**config.mk**
```make
export PLATFORM = ihp-sg13g2
export DESIGN_NAME = data_bus_master
export DESIGN_NICKNAME = d
export VERILOG_FILES = /design/src/rtl/bus_pkg.sv /design/src/rtl/byte_merge.sv /design/src/rtl/data_bus_master.sv
export SDC_FILE = /design/constraint.sdc
export NUM_CORES = 1
export LEC_CHECK = 0
export BUFFER_PORTS_ARGS = -buffer_cell sg13g2_buf_2
export CORE_MARGIN = 24
export CORE_UTILIZATION = 52
export DETAILED_ROUTE_END_ITERATION = 7
export HOLD_SLACK_MARGIN = 0.08
export PLACE_DENSITY_LB_ADDON = 0.08
export SYNTH_ARGS = -nofsm -noshare
export SYNTH_HDL_FRONTEND = slang
export SYNTH_SLANG_ARGS = --single-unit
```
**constraint.sdc**
```tcl
create_clock -name clk -period 1.4 [get_ports clk]
set_input_delay 0.21 -clock clk [delete_from_list [all_inputs] [get_ports clk]]
set_output_delay 0.21 -clock clk [all_outputs]
set_load 0.01 [all_outputs]
```
**src/rtl/bus_pkg.sv**
```systemverilog
// Shared types and constants for the data bus master.
package bus_pkg;

    typedef enum logic [2:0] {
        StIdle,
        StRd,
        StWr,
        StRmwRd,
        StRmwWr,
        StDone
    } t_bus_state;

    localparam logic [3:0] BYTE_ALL  = 4'b1111;
    localparam logic [3:0] BYTE_NONE = 4'b0000;

endpackage

```
**src/rtl/byte_merge.sv**
```systemverilog
// Per-byte merge of a new word into an old word under a byte mask.
module byte_merge
    import bus_pkg::*;
(
    input  logic [31:0] old_word,
    input  logic [31:0] new_word,
    input  logic [3:0]  mask,
    output logic [31:0] merged_word
);

    // Byte i comes from new_word when mask[i] is set, otherwise from old_word.
    always_comb begin
        merged_word = old_word;
        for (int i = 0; i < 4; i++) begin
            if (mask[i]) begin
                merged_word[8*i +: 8] = new_word[8*i +: 8];
            end
        end
    end

endmodule

```
**src/rtl/data_bus_master.sv**
```systemverilog
// Avalon-style data bus master for single word-aligned loads and stores.
// Partial stores use byte enables or an internal read-modify-write.
module data_bus_master
    import bus_pkg::*;
#(
    parameter bit USE_BYTEENABLE = 1'b1
) (
    input  logic        clk,
    input  logic        rst_n,
    input  logic        req_valid,
    input  logic        req_write,
    input  logic [31:0] req_addr,
    input  logic [31:0] req_wdata,
    input  logic [3:0]  req_mask,
    output logic        busy,
    output logic        rsp_done,
    output logic [31:0] rsp_rdata,
    output logic [31:0] avm_address,
    output logic        avm_read,
    output logic        avm_write,
    output logic [31:0] avm_writedata,
    output logic [3:0]  avm_byteenable,
    input  logic [31:0] avm_readdata,
    input  logic        avm_waitrequest
);

    t_bus_state  state_q, state_d;
    logic [31:0] wdata_q, wdata_d;
    logic [3:0]  mask_q, mask_d;
    logic [31:0] rdata_q, rdata_d;
    logic [31:0] address_q, address_d;
    logic [31:0] writedata_q, writedata_d;
    logic [3:0]  be_q, be_d;
    logic        read_q, read_d;
    logic        write_q, write_d;
    logic        busy_q, busy_d;
    logic        done_q, done_d;
    logic [31:0] merged_word;

    // Address bits [1:0] never reach the bus.
    logic unused_addr_lsb;
    assign unused_addr_lsb = ^req_addr[1:0];

    // Merges the word returned by the RMW read with the latched store bytes.
    byte_merge u_byte_merge (
        .old_word    (avm_readdata),
        .new_word    (wdata_q),
        .mask        (mask_q),
        .merged_word (merged_word)
    );

    // Next-state, request latching and next values of the registered outputs.
    always_comb begin
        state_d     = state_q;
        wdata_d     = wdata_q;
        mask_d      = mask_q;
        rdata_d     = rdata_q;
        address_d   = address_q;
        writedata_d = writedata_q;
        be_d        = be_q;

        unique case (state_q)
            StIdle: begin
                if (req_valid) begin
                    address_d = {req_addr[31:2], 2'b00};
                    wdata_d   = req_wdata;
                    mask_d    = req_mask;
                    if (!req_write) begin
                        state_d = StRd;
                        be_d    = BYTE_ALL;
                    end else if (req_mask == BYTE_NONE) begin
                        state_d = StDone;
                    end else if (req_mask == BYTE_ALL || USE_BYTEENABLE) begin
                        state_d     = StWr;
                        be_d        = req_mask;
                        writedata_d = req_wdata;
                    end else begin
                        state_d = StRmwRd;
                        be_d    = BYTE_ALL;
                    end
                end
            end
            StRd: begin
                if (!avm_waitrequest) begin
                    rdata_d = avm_readdata;
                    state_d = StDone;
                end
            end
            StWr: begin
                if (!avm_waitrequest) begin
                    state_d = StDone;
                end
            end
            StRmwRd: begin
                // The write-data register doubles as the merge register.
                if (!avm_waitrequest) begin
                    writedata_d = merged_word;
                    state_d     = StRmwWr;
                end
            end
            StRmwWr: begin
                if (!avm_waitrequest) begin
                    state_d = StDone;
                end
            end
            StDone: begin
                state_d = StIdle;
            end
            default: begin
                state_d = StIdle;
            end
        endcase

        // Strobes and status are decoded from the next state so they are registered.
        read_d  = (state_d == StRd) || (state_d == StRmwRd);
        write_d = (state_d == StWr) || (state_d == StRmwWr);
        busy_d  = (state_d != StIdle);
        done_d  = (state_d == StDone);
    end

    // State and output registers; reset clears everything asynchronously.
    always_ff @(posedge clk or negedge rst_n) begin
        if (!rst_n) begin
            state_q     <= StIdle;
            wdata_q     <= '0;
            mask_q      <= BYTE_NONE;
            rdata_q     <= '0;
            address_q   <= '0;
            writedata_q <= '0;
            be_q        <= BYTE_NONE;
            read_q      <= 1'b0;
            write_q     <= 1'b0;
            busy_q      <= 1'b0;
            done_q      <= 1'b0;
        end else begin
            state_q     <= state_d;
            wdata_q     <= wdata_d;
            mask_q      <= mask_d;
            rdata_q     <= rdata_d;
            address_q   <= address_d;
            writedata_q <= writedata_d;
            be_q        <= be_d;
            read_q      <= read_d;
            write_q     <= write_d;
            busy_q      <= busy_d;
            done_q      <= done_d;
        end
    end

    assign busy           = busy_q;
    assign rsp_done       = done_q;
    assign rsp_rdata      = rdata_q;
    assign avm_address    = address_q;
    assign avm_read       = read_q;
    assign avm_write      = write_q;
    assign avm_writedata  = writedata_q;
    assign avm_byteenable = be_q;

endmodule

```
-- Yosys cells after proc, flatten, opt, wreduce, memory -nomap -nowiden
Cells that the tools add are included.
W data, S select, Z words.
- register bits after elaboration: 141
- output and inout port bits: 104
- latch bits: 0
- bits in writable memories: 0
- memories kept: 0
- logic and storage cells: 54
- bits in read-only memories: 0
- shift operators: 0
- reductions and logical operators: 11
- add/sub/neg operators: 0
- divide/modulo/power cells: 0
- multiply operators: 0
- bitwise operators: 1
- order comparisons: 0
- eq/ne operators: 14
- multiplexer cells: 17
- operators with widths (operator ; count):
    $mux W32 ; 4
    $pmux W32 S2 ; 1
    $mux W8 ; 4
    $mux W3 ; 5
    $eq A3 B2 Y1 const B ; 4
    $ne A2 B2 Y1 const B ; 5
    $eq A3 B3 Y1 const B ; 3
    $pmux W3 S3 ; 1
    $mux W4 ; 2
    $eq A3 B1 Y1 const B ; 2
    $reduce_and A5 Y1 ; 1
    $logic_not A4 Y1 ; 1
    $reduce_and A2 Y1 ; 2
    $logic_not A3 Y1 ; 1
    $reduce_and A3 Y1 ; 1
    $reduce_bool A3 Y1 ; 1
    $reduce_or A3 Y1 ; 1
    $logic_or A1 B1 Y1 ; 2
    $reduce_bool A2 Y1 ; 1
    $not A1 Y1 ; 1

-- Depth between registers and ports, before layout
Gate-level depths: netlist of the first run.
- word-level depth: 7
- gate-level depth with buffers: 6
- depth with buffers taken out: 4

-- By module
A second synthesis of the first run with hierarchy kept.
- cell total of the unflattened synthesis: 421
- area, all modules: 11559.4 um^2
- modules (own cells, without submodules) (module ; instances ; cells an instance ; area an instance (um^2) ; seq. area each (um^2)):
    data_bus_master ; 1 ; 385 ; 10797.3 ; 6907.4
    byte_merge ; 1 ; 36 ; 762.0 ; 0.0

-- Least setup slack after synthesis of the first run
OpenSTA, ideal clock, no wires.
- path type: input port to flip-flop
- start point: input req_mask[2]
- end point: register writedata_q[10], in the netlist avm_writedata[10]
- data arrival time: 909 ps
- required time: 1282 ps
- cell stages on the path: 5
- path buffers: 1
- setup slack: 373 ps
- setup time: 118 ps
- cell sequence: or4_2 nand4_1 a21oi_2 buf_8 mux2_1
- cells in the longest elaborated chain, start to end: 3
- ends and longest elaborated chain (element ; line ; text):
    start: declaration ; data_bus_master.sv:14 ; input logic [3:0] req_mask,
    $logic_not A4 Y1 ; data_bus_master.sv:71 ; end else if (req_mask == BYTE_NONE) begin
    $ne A2 B2 Y1 (no source line) ; -- ;
    $reduce_and A5 Y1 (no source line) ; -- ;
    end signal: assignment ; data_bus_master.sv:141 ; writedata_q <= writedata_d;
    end: declaration ; data_bus_master.sv:32 ; logic [31:0] writedata_q, writedata_d;
No other way between the ends.
A chain may end at the register's enable or synchronous reset.

-- Worst setup path after layout of the first run
- start point: input req_mask[2]
- end point: register writedata_q[29], in the netlist avm_writedata[29]
Same word-level chain as after synthesis.

==> results of run 1 <==
==> logic make-up after synthesis <==
family / Yosys count
other cells: 1
mux: 194
xor+xnor: 1
compound gates: 16
buf+inv: 35
flops: 141
simple gates: 29
==> final cells by class <==
class	instances	area, um2	area share
flip-flops and latches	141	6910	0.417
repair buffers	371	4050	0.244
multi-input cells	240	3980	0.240
clock buffers	49	1500	0.0908
clock inverters	13	70.8	0.00427
inverters	7	38.1	0.00230
tie cells	2	14.5	0.000876
==> metrics by stage <==
step / hold slack [ns] / total power, mW / worst slack, ns
detailed placement: 0.308 / 13.4 / 0.0547
CTS: 0.0962 / 18.5 / 0.0604
finish: 0.109 / 18.5 / 0.0909
global placement: 0.304 / 13.3 / 0.0636
global route: 0.0862 / 19.2 / 0.0261
floorplan: 0.299 / 11.5 / 0.373
==> worst max-delay path: stages <==
cell and delay (ns):
dlygate4sd3_1 0.40, buf_2 0.11, or4_2 0.27, nand4_1 0.08
a21oi_2 0.09, buf_8 0.10, buf_2 0.13, mux2_1 0.16
==> state kept, by name, indices dropped and copies added (netlist names) <==
signal	flops
avm_read	1
avm_writedata	32
mask_q	4
avm_write	1
rsp_done	1
wdata_q	32
busy	1
state_q	3
avm_byteenable	4
avm_address	30
rsp_rdata	32
==> layer usage <==
layer / up-vias / routed length [um] / share of wire
Metal1: 2416 / - / -
Metal2: 2188 / 15300 / 0.56
Metal3: 66 / 11600 / 0.42
Metal4: 0 / 448 / 0.016
Metal5: - / 0 / 0
==> what timing repair did <==
item                                    4_1_cts  5_1_grt
gates resized for setup                       0        1
setup buffers                                 0        2
endpoints found under the setup margin        0       41
hold buffers                                100        0
hold endpoints to repair                    103        0
==> cell usage after synthesis <==
cell type / n
mux2_1: 191
dfrbpq_1: 141
buf_4: 12
nand2_1: 11
o21ai_1: 8
buf_1: 7
inv_1: 7
buf_8: 6
a22oi_1: 5
buf_2: 3
mux2_2: 3
nor2b_1: 3
nor2_1: 2
nor2b_2: 2
nor4_1: 2
a21oi_1: 1
a21oi_2: 1
a221oi_1: 1
and3_1: 1
nand2_2: 1
nand3_1: 1
nand3b_1: 1
nand4_1: 1
nor2_2: 1
nor3_1: 1
nor3_2: 1
or4_2: 1
tielo: 1
xor2_1: 1
==> worst min-delay path by stage <==
stage	from	to	slack [ns]	depth (start not counted)
after global placement	avm_byteenable[2]$_DFFE_PN0P_	avm_byteenable[2]$_DFFE_PN0P_	0.30	2
after detailed placement	avm_byteenable[2]$_DFFE_PN0P_	avm_byteenable[2]$_DFFE_PN0P_	0.31	2
after CTS	rst_n	rsp_rdata[9]$_DFFE_PN0P_	0.1	1
after floorplan	wdata_q[26]$_DFFE_PN0P_	wdata_q[26]$_DFFE_PN0P_	0.30	1
final	rst_n	rsp_rdata[9]$_DFFE_PN0P_	0.11	1
after global routing	rst_n	rsp_rdata[9]$_DFFE_PN0P_	0.09	1
==> power by group <==
part / switching (mW) / internal (mW) / total, mW
Sequential: 0.742 / 8.21 / 8.95
Clock: 1.46 / 3.41 / 4.87
Combinational: 1.84 / 2.80 / 4.64
==> results_dict.tcl, run 1 <==
set metrics [dict create \
    endpoint "avm_writedata[29]$_DFFE_PN0P_" \
    fin_skew_ns 0.00619 \
    dpl.cell_count 659 \
    yosys.area.top_type_share 0.610 \
    use_metal3 0.143 \
    use_metal2 0.244 \
    p_leak_nw 471 \
    worst_pin_slew_ns 0.367 \
    relSlewSlack 0.854 \
    use_metal4 0.00275 \
    arrival_ns 1.56 \
    busiest_layer "Metal2" \
    critical_path_class "in -> reg" \
    finalNonFillerCells 823 \
    dpl_cell_area_um2 13300 \
    h-tree-depth 5 \
    setup_viol 0 \
    clock_sinks 141 \
    synth-seq-cells 141 \
    synth_mux_area_frac 0.311 \
    dr.pass1.iters 4 \
    reg2regPathDepth 7 \
    clock_latency_ns 0.37 \
    setup.worst_path.start_class "input port" \
    p_per_area_nw_per_um2 1110 \
    timing.fmax_mhz 764 \
    drc 0 \
    syn_to_final_growth_pct 46.2 \
    slew_viol_final 0 \
    yosysSeqAreaShare 0.610 \
    dp_hpwl_um 19600 \
    grt_use_total 0.0947 \
    dieArea_um2 38300 \
    core_um2 21200 \
    grt_remaining_overflow 0 \
    grt_pass1_wl_um 40400 \
    first_global_vias 5251 \
    tap-cell-count 0 \
    nNetsFinal 917 \
    yosys-top-cells-area "dfrbpq_1, mux2_1, buf_4" \
    ant_nets 0 \
    synth_area_um2 11300 \
    avgSynthCellArea_um2 27.2 \
    grt_max_degree 17 \
    die_x_um 196 \
    ios 209 \
    final_core_util 0.783 \
    finalHoldViolations 0 \
    ir_worst_vdd_uv 19900 \
    cts_root_buffer "buf_8" \
    cp.required_ns 1.65 \
    drive_gt1_frac 0.343 \
    synth-xor-area-share 0.00128 \
    min_period_ns 1.31 \
    clockBufferDepth 3 \
    diodes 0 \
    numCtsBuffers 49 \
    syn_inst 417 \
    cts_tree "done" \
    yosys.area_share.simple 0.0245 \
    fillers 749 \
    r2r-end "avm_writedata[31]$_DFFE_PN0P_" \
    die_y_um 196 \
    hp-class "in -> async" \
    viasPerCell 5.67 \
    timing.final.crit_share 0.935 \
    portBuffers 204 \
    synth_comb_area_leader "multiplexers" \
    outcome "complete, but fails checks" \
    gp_congestion 0.586 \
    synth_area_leader_cell "dfrbpq_1" \
    grt_antenna_before_repair 0 \
    path_clk_slew_ns 0.02 \
    violations "fanout limit" \
    r2r-start "state_q[1]$_DFF_PN0_" \
    vias 4670 \
    startpoint "req_mask[2]" \
    synth_warnings 1 \
    rsz0062_at_grt "no" \
    final_cell_mix "buf_2, mux2_1, dfrbpq_1, dlygate4sd3_1, buf_1" \
    synth_compound_area_frac 0.0146 \
    drt_iter0_drc 230 \
    drv_fanout 1 \
    start_util 0.535 \
    routed_wl_um 27300 \
    wl_per_cell_um 33.2 \
    crit_path_end_kind "register" \
    stdcell_area_um2 16600 \
    synth_cell_type_count 29 \
    tns_ns 0 \
    critPathMaxFanout 7 \
    num_rows 38 \
    maxCapViolations 0 \
    layout_commonest_cell "buf_2" \
    r2r_setup_slack_ns 0.13 \
]
No activity file was read; power rests on OpenSTA's default activity.
==> run 2: changes to the inputs <==
--- a/config.mk
+++ b/config.mk
@@ -5,12 +5,14 @@
 export SDC_FILE = /design/constraint.sdc
 export NUM_CORES = 1
 export LEC_CHECK = 0
-export BUFFER_PORTS_ARGS = -buffer_cell sg13g2_buf_2
+export ABC_AREA = 0
 export CORE_MARGIN = 24
-export CORE_UTILIZATION = 52
+export CORE_UTILIZATION = 61
 export DETAILED_ROUTE_END_ITERATION = 7
+export DONT_BUFFER_PORTS = 1
 export HOLD_SLACK_MARGIN = 0.08
 export PLACE_DENSITY_LB_ADDON = 0.08
+export SETUP_SLACK_MARGIN = 0.3
 export SYNTH_ARGS = -nofsm -noshare
 export SYNTH_HDL_FRONTEND = slang
 export SYNTH_SLANG_ARGS = --single-unit
==> run 2 against run 1 <==
  * Die area is 11% lower
  * Wire length is 8.9% lower
  * Cell count is 25% lower
  * Design area is 13% lower
  * Highest routed layer unchanged
  * Hold slack worse by 0.21 ns
  * Critical path type is now reg -> reg
  * The run ends with hold timing, fanout limit unresolved
  * Critical endpoint is now avm_writedata[14]$_DFFE_PN0P_
  * Combinational power is 31% lower
  * Sequential share of layout area is 6.4 points higher
==> results_dict.tcl, run 2 (synthesis gave the netlist of run 1 again) <==
set metrics [dict create \
    outcome "complete, but fails checks" \
    violations "hold timing, fanout limit" \
    viasPerCell 6.40 \
    die_y_um 184 \
    rsz0062_at_grt "no" \
    timing.final.crit_share 0.759 \
    dr.pass1.iters 4 \
    timing.fmax_mhz 941 \
    p_clk_frac 0.184 \
    crit_path_end_kind "register" \
    syn_to_final_growth_pct 26.9 \
    dp_hpwl_um 16600 \
    cts_tree "done" \
    setup_viol 0 \
    h-tree-depth 5 \
    grt_max_degree 142 \
    grt_use_total 0.0955 \
    grt_antenna_before_repair 0 \
    clock_latency_ns 0.43 \
    gp_congestion 0.561 \
    num_rows 35 \
    clock_sinks 141 \
    tns_ns 0 \
    worst_pin_slew_ns 0.321 \
    ant_nets 0 \
    clockBufferDepth 3 \
    die_x_um 184 \
    grt_remaining_overflow 0 \
    drv_fanout 1 \
    min_period_ns 1.06 \
    arrival_ns 1.37 \
    maxCapViolations 0 \
    p_leak_nw 380 \
    finalHoldViolations 111 \
    p_int_mw 12.1 \
    portBuffers 0 \
    r2r-start "state_q[1]$_DFF_PN0_" \
    nNetsFinal 713 \
    core_um2 18000 \
    cp.required_ns 1.70 \
    seqPwrFrac 0.611 \
    ir_worst_vdd_uv 12400 \
    hp-class "in -> async" \
    ios 209 \
    reg2regPathDepth 6 \
    startpoint "state_q[1]$_DFF_PN0_" \
    tap-cell-count 0 \
    critPathMaxFanout 8 \
    numCtsBuffers 49 \
    vias 3964 \
    p_per_area_nw_per_um2 1080 \
    drive_gt1_frac 0.155 \
    p_comb_frac 0.205 \
    drt_iter0_drc 206 \
    slew_viol_final 0 \
    netSwitchingPower_mw 3.46 \
    fillers 560 \
    layout_commonest_cell "mux2_1" \
    cts_root_buffer "buf_4" \
    relSlewSlack 0.872 \
    grt_pass1_wl_um 35500 \
    netSwitchingFraction 0.222 \
    critical_path_class "reg -> reg" \
    dieArea_um2 34000 \
    path_clk_slew_ns 0.04 \
    drc 0 \
    wl_per_cell_um 40.2 \
    fin_skew_ns 0.00961 \
    first_global_vias 4424 \
    hold_ws_ns -0.104 \
    setup.worst_path.start_class "register" \
    final_cell_mix "mux2_1, dfrbpq_1, dlygate4sd3_1, buf_4, buf_8" \
    start_util 0.630 \
    routed_wl_um 24900 \
    diodes 0 \
]
-- run 2: changes by cell type in the layout (fill, tap and decap cells not counted) --
cell / change
buf_16: -16
buf_1: -26
nor2_1: -1
nand2_1: -1
dfrbpq_1: -3
buf_4: +37
nand2_2: +1
dfrbpq_2: +3
dlygate4sd3_1: +13
buf_2: -204
buf_8: -8
nor2_2: +1
-- run 2: per-layer routing --
metal	vias to the layer above	global-route usage	routed length, um
Metal2	1927	0.236	13500
Metal4	0	0.00319	302
Metal1	1993	-	-
Metal3	44	0.152	11100
Metal5	-	0	0
-- run 2: area by class of cell --
type | instances | area, um2 | share of cell area
Timing Repair Buffer | 167 | 2490 | 0.173
Clock buffer | 49 | 856 | 0.0596
Tie cell | 2 | 14.5 | 0.00101
Clock inverter | 13 | 70.8 | 0.00492
Sequential cell | 141 | 6910 | 0.481
Inverter | 7 | 38.1 | 0.00265
Multi-Input combinational cell | 240 | 3990 | 0.278
-- run 2: worst max-delay path, stage by stage, from the launching register on --
cell,delay [ns]
dfrbpq_2,0.22
nor2b_2,0.14
nand2_2,0.12
buf_8,0.12
buf_8,0.09
mux2_1,0.13
mux2_1,0.12
-- run 2: timing repair --
item | CTS | global route
pin swaps | 5 | 3
hold endpoints to repair | 282 | 119
hold buffers | 98 | 15
gates resized for setup | 19 | 15
setup buffers | 7 | 8
setup endpoints to repair | 100 | 72
-- run 2: power by group through the flow --
stage	registers [mW]	clock network (mW)	logic [mW]
floorplan	9.02	0	2.53
global placement	9.57	0	2.66
detailed placement	9.59	0	2.76
CTS	9.57	2.86	3.03
global route	9.73	3.09	3.44
finish	9.53	2.87	3.19
-- run 2: final timing paths --
path,endpoint,slack (ns)
max,avm_writedata[14]$_DFFE_PN0P_,0.34
min,avm_address[23]$_DFFE_PN0P_,-0.10
max reg2reg,avm_writedata[14]$_DFFE_PN0P_,0.34
min reg2reg,mask_q[3]$_DFFE_PN0P_,0.32
max in group asynchronous,rsp_rdata[25]$_DFFE_PN0P_,1.36
min in group clk,mask_q[0]$_DFFE_PN0P_,-0.09
-- run 2: per-stage QoR --
stage | total power [mW] | cell area (um2) | instances | setup slack (ns) | utilization
finish | 15.6 | 14400 | 619 | 0.337 | 0.800
global route | 16.3 | 14400 | 619 | 0.284 | 0.800
CTS | 15.5 | 14000 | 596 | 0.294 | 0.778
detailed placement | 12.3 | 11300 | 429 | 0.0973 | 0.630
global placement | 12.2 | 11300 | 429 | 0.163 | 0.630
floorplan | 11.5 | 11300 | 418 | 0.373 | -
==> run 3: changes to the inputs <==
--- a/config.mk
+++ b/config.mk
@@ -7,7 +7,7 @@
 export LEC_CHECK = 0
 export ABC_AREA = 0
 export CORE_MARGIN = 24
-export CORE_UTILIZATION = 61
+export CORE_UTILIZATION = 55
 export DETAILED_ROUTE_END_ITERATION = 7
 export DONT_BUFFER_PORTS = 1
 export HOLD_SLACK_MARGIN = 0.08
==> constraint.sdc (replaced) <==
create_clock -name clk -period 0.9 [get_ports clk]
set_input_delay 0.135 -clock clk [delete_from_list [all_inputs] [get_ports clk]]
set_output_delay 0.135 -clock clk [all_outputs]
set_load 0.01 [all_outputs]
==> run 3 against run 2 <==
  * Power up 90%
  * Combinational power up 110%
  * Global-route usage down 0.074 points
  * Critical path depth up 1
  * Non-clock buffer count up 23
  * Sequential power up 61%
  * First-iteration DRC count up 15%
  * Wire length up 5.1%
  * Cell count up 3.7%
  * Maximum frequency up 3.0%
  * Largest power group unchanged
  * Clock skew down 0.0012 ns
  * Via count up 3.1%
  * The flow finishes with violations (hold timing, fanout limit, setup timing)
==> results_dict.tcl, run 3 (synthesis gave the netlist of run 1 again) <==
set metrics [dict create \
    path_clk_slew_ns 0.03 \
    fin_skew_ns 0.00838 \
    ant_nets 0 \
    tap-cell-count 0 \
    drc 0 \
    relSlewSlack 0.856 \
    viasPerCell 6.36 \
    hp-class "in -> async" \
    clockBufferDepth 3 \
    dieArea_um2 36700 \
    die_y_um 192 \
    timing.final.crit_share 1.15 \
    grt_antenna_before_repair 0 \
    gp_congestion 0.583 \
    worst_pin_slew_ns 0.361 \
    diodes 0 \
    dp_hpwl_um 17100 \
    setup_viol 140 \
    critical_path_class "reg -> reg" \
    portBuffers 0 \
    wl_per_cell_um 40.7 \
    cts_root_buffer "buf_8" \
    drv_fanout 1 \
    stdcell_area_um2 16500 \
    layout_commonest_cell "mux2_1" \
    final_cell_mix "mux2_1, dfrbpq_2, dlygate4sd3_1, buf_8, buf_16" \
    first_global_vias 4450 \
    outcome "complete, but fails checks" \
    p_per_area_nw_per_um2 1800 \
    grt_pass1_wl_um 37800 \
    vias 4086 \
    grt_use_total 0.0947 \
    h-tree-depth 5 \
    nNetsFinal 736 \
    clock_sinks 141 \
    dr.pass1.iters 4 \
    drive_gt1_frac 0.360 \
    final_core_util 0.823 \
    timing.fmax_mhz 970 \
    routed_wl_um 26200 \
    setup.worst_path.start_class "register" \
    arrival_ns 1.26 \
    die_x_um 192 \
    finalHoldViolations 141 \
    drt_iter0_drc 236 \
    violations "hold timing, fanout limit, setup timing" \
    grt_remaining_overflow 0 \
    slew_viol_final 0 \
    worst_slack_ns -0.131 \
    dpl_cell_area_um2 12000 \
    numCtsBuffers 49 \
    syn_to_final_growth_pct 45.8 \
    clock_latency_ns 0.37 \
    min_period_ns 1.03 \
    ir_worst_vdd_uv 15900 \
    core_um2 20100 \
    critPathMaxFanout 6 \
    grt_max_degree 142 \
    cp.required_ns 1.13 \
    crit_path_end_kind "register" \
    p_total_mw 29.7 \
    maxCapViolations 0 \
    start_util 0.564 \
    hold_ws_ns -0.118 \
    p_leak_nw 443 \
    rsz0062_at_grt "yes" \
    num_rows 37 \
    ios 209 \
    cts_tree "done" \
]
-- run 3: critical path: stages, from the launching register on --
cell,delay [ns]
dfrbpq_2,0.21
nor3_2,0.13
buf_1,0.11
buf_2,0.09
nand3_1,0.08
buf_4,0.10
o21ai_1,0.10
a22oi_1,0.09
-- run 3: worst paths after layout --
path	slack [ns]	depth (start not counted)	to	from
worst max-delay path	-0.13	7	avm_byteenable[2]$_DFFE_PN0P_	state_q[1]$_DFF_PN0_
worst min register to register	0.32	1	wdata_q[4]$_DFFE_PN0P_	wdata_q[4]$_DFFE_PN0P_
min in group clk	0.09	3	avm_writedata[11]$_DFFE_PN0P_	avm_readdata[11]
max in group asynchronous	0.92	0	avm_writedata[12]$_DFFE_PN0P_	rst_n
worst min-delay path	-0.12	0	avm_address[19]$_DFFE_PN0P_	rst_n
worst max register to register	-0.13	7	avm_byteenable[2]$_DFFE_PN0P_	state_q[1]$_DFF_PN0_
-- run 3: per-layer routing --
metal   routed length, um  global-route usage
Metal4                428                   0
Metal5                 25                   0
Metal2              14200               0.241
Metal3              11500               0.148
-- run 3: repair_timing --
| action | 4_1_cts | 5_1_grt |
|---|---|---|
| setup buffers | 18 | 5 |
| endpoints found under the setup margin | 243 | 243 |
| resized for setup | 157 | 18 |
| pin swaps | 9 | 7 |
| hold buffers | 101 | 1 |
| hold endpoints to repair | 282 | 34 |
-- run 3: per-stage QoR --
step                      hold slack, ns  worst slack, ns  setup TNS [ns]  instances
final                             -0.118           -0.131          -14.27        642
after global routing              -0.102           -0.209          -20.50        642
after CTS                        -0.0815           -0.117           -8.83        636
after detailed placement           0.216           -0.157          -12.82        455
after global placement             0.214           -0.150          -11.78        455
after floorplan                    0.231           -0.110           -4.76        418
-- run 3: layout make-up --
cell class,count,area [um2]
Clock inverter,13,70.8
Sequential cell,141,7100
Clock buffer,49,1500
Timing Repair Buffer,190,3800
Fill cell,551,3550
Inverter,7,38.1
Tie cell,2,14.5
Multi-Input combinational cell,240,4000
-- run 3: report_power, final --
group / total (mW) / switching [mW] / internal [mW]
Sequential: 15.3 / 2.04 / 13.2
Clock: 7.59 / 2.28 / 5.31
Combinational: 6.80 / 1.90 / 4.90
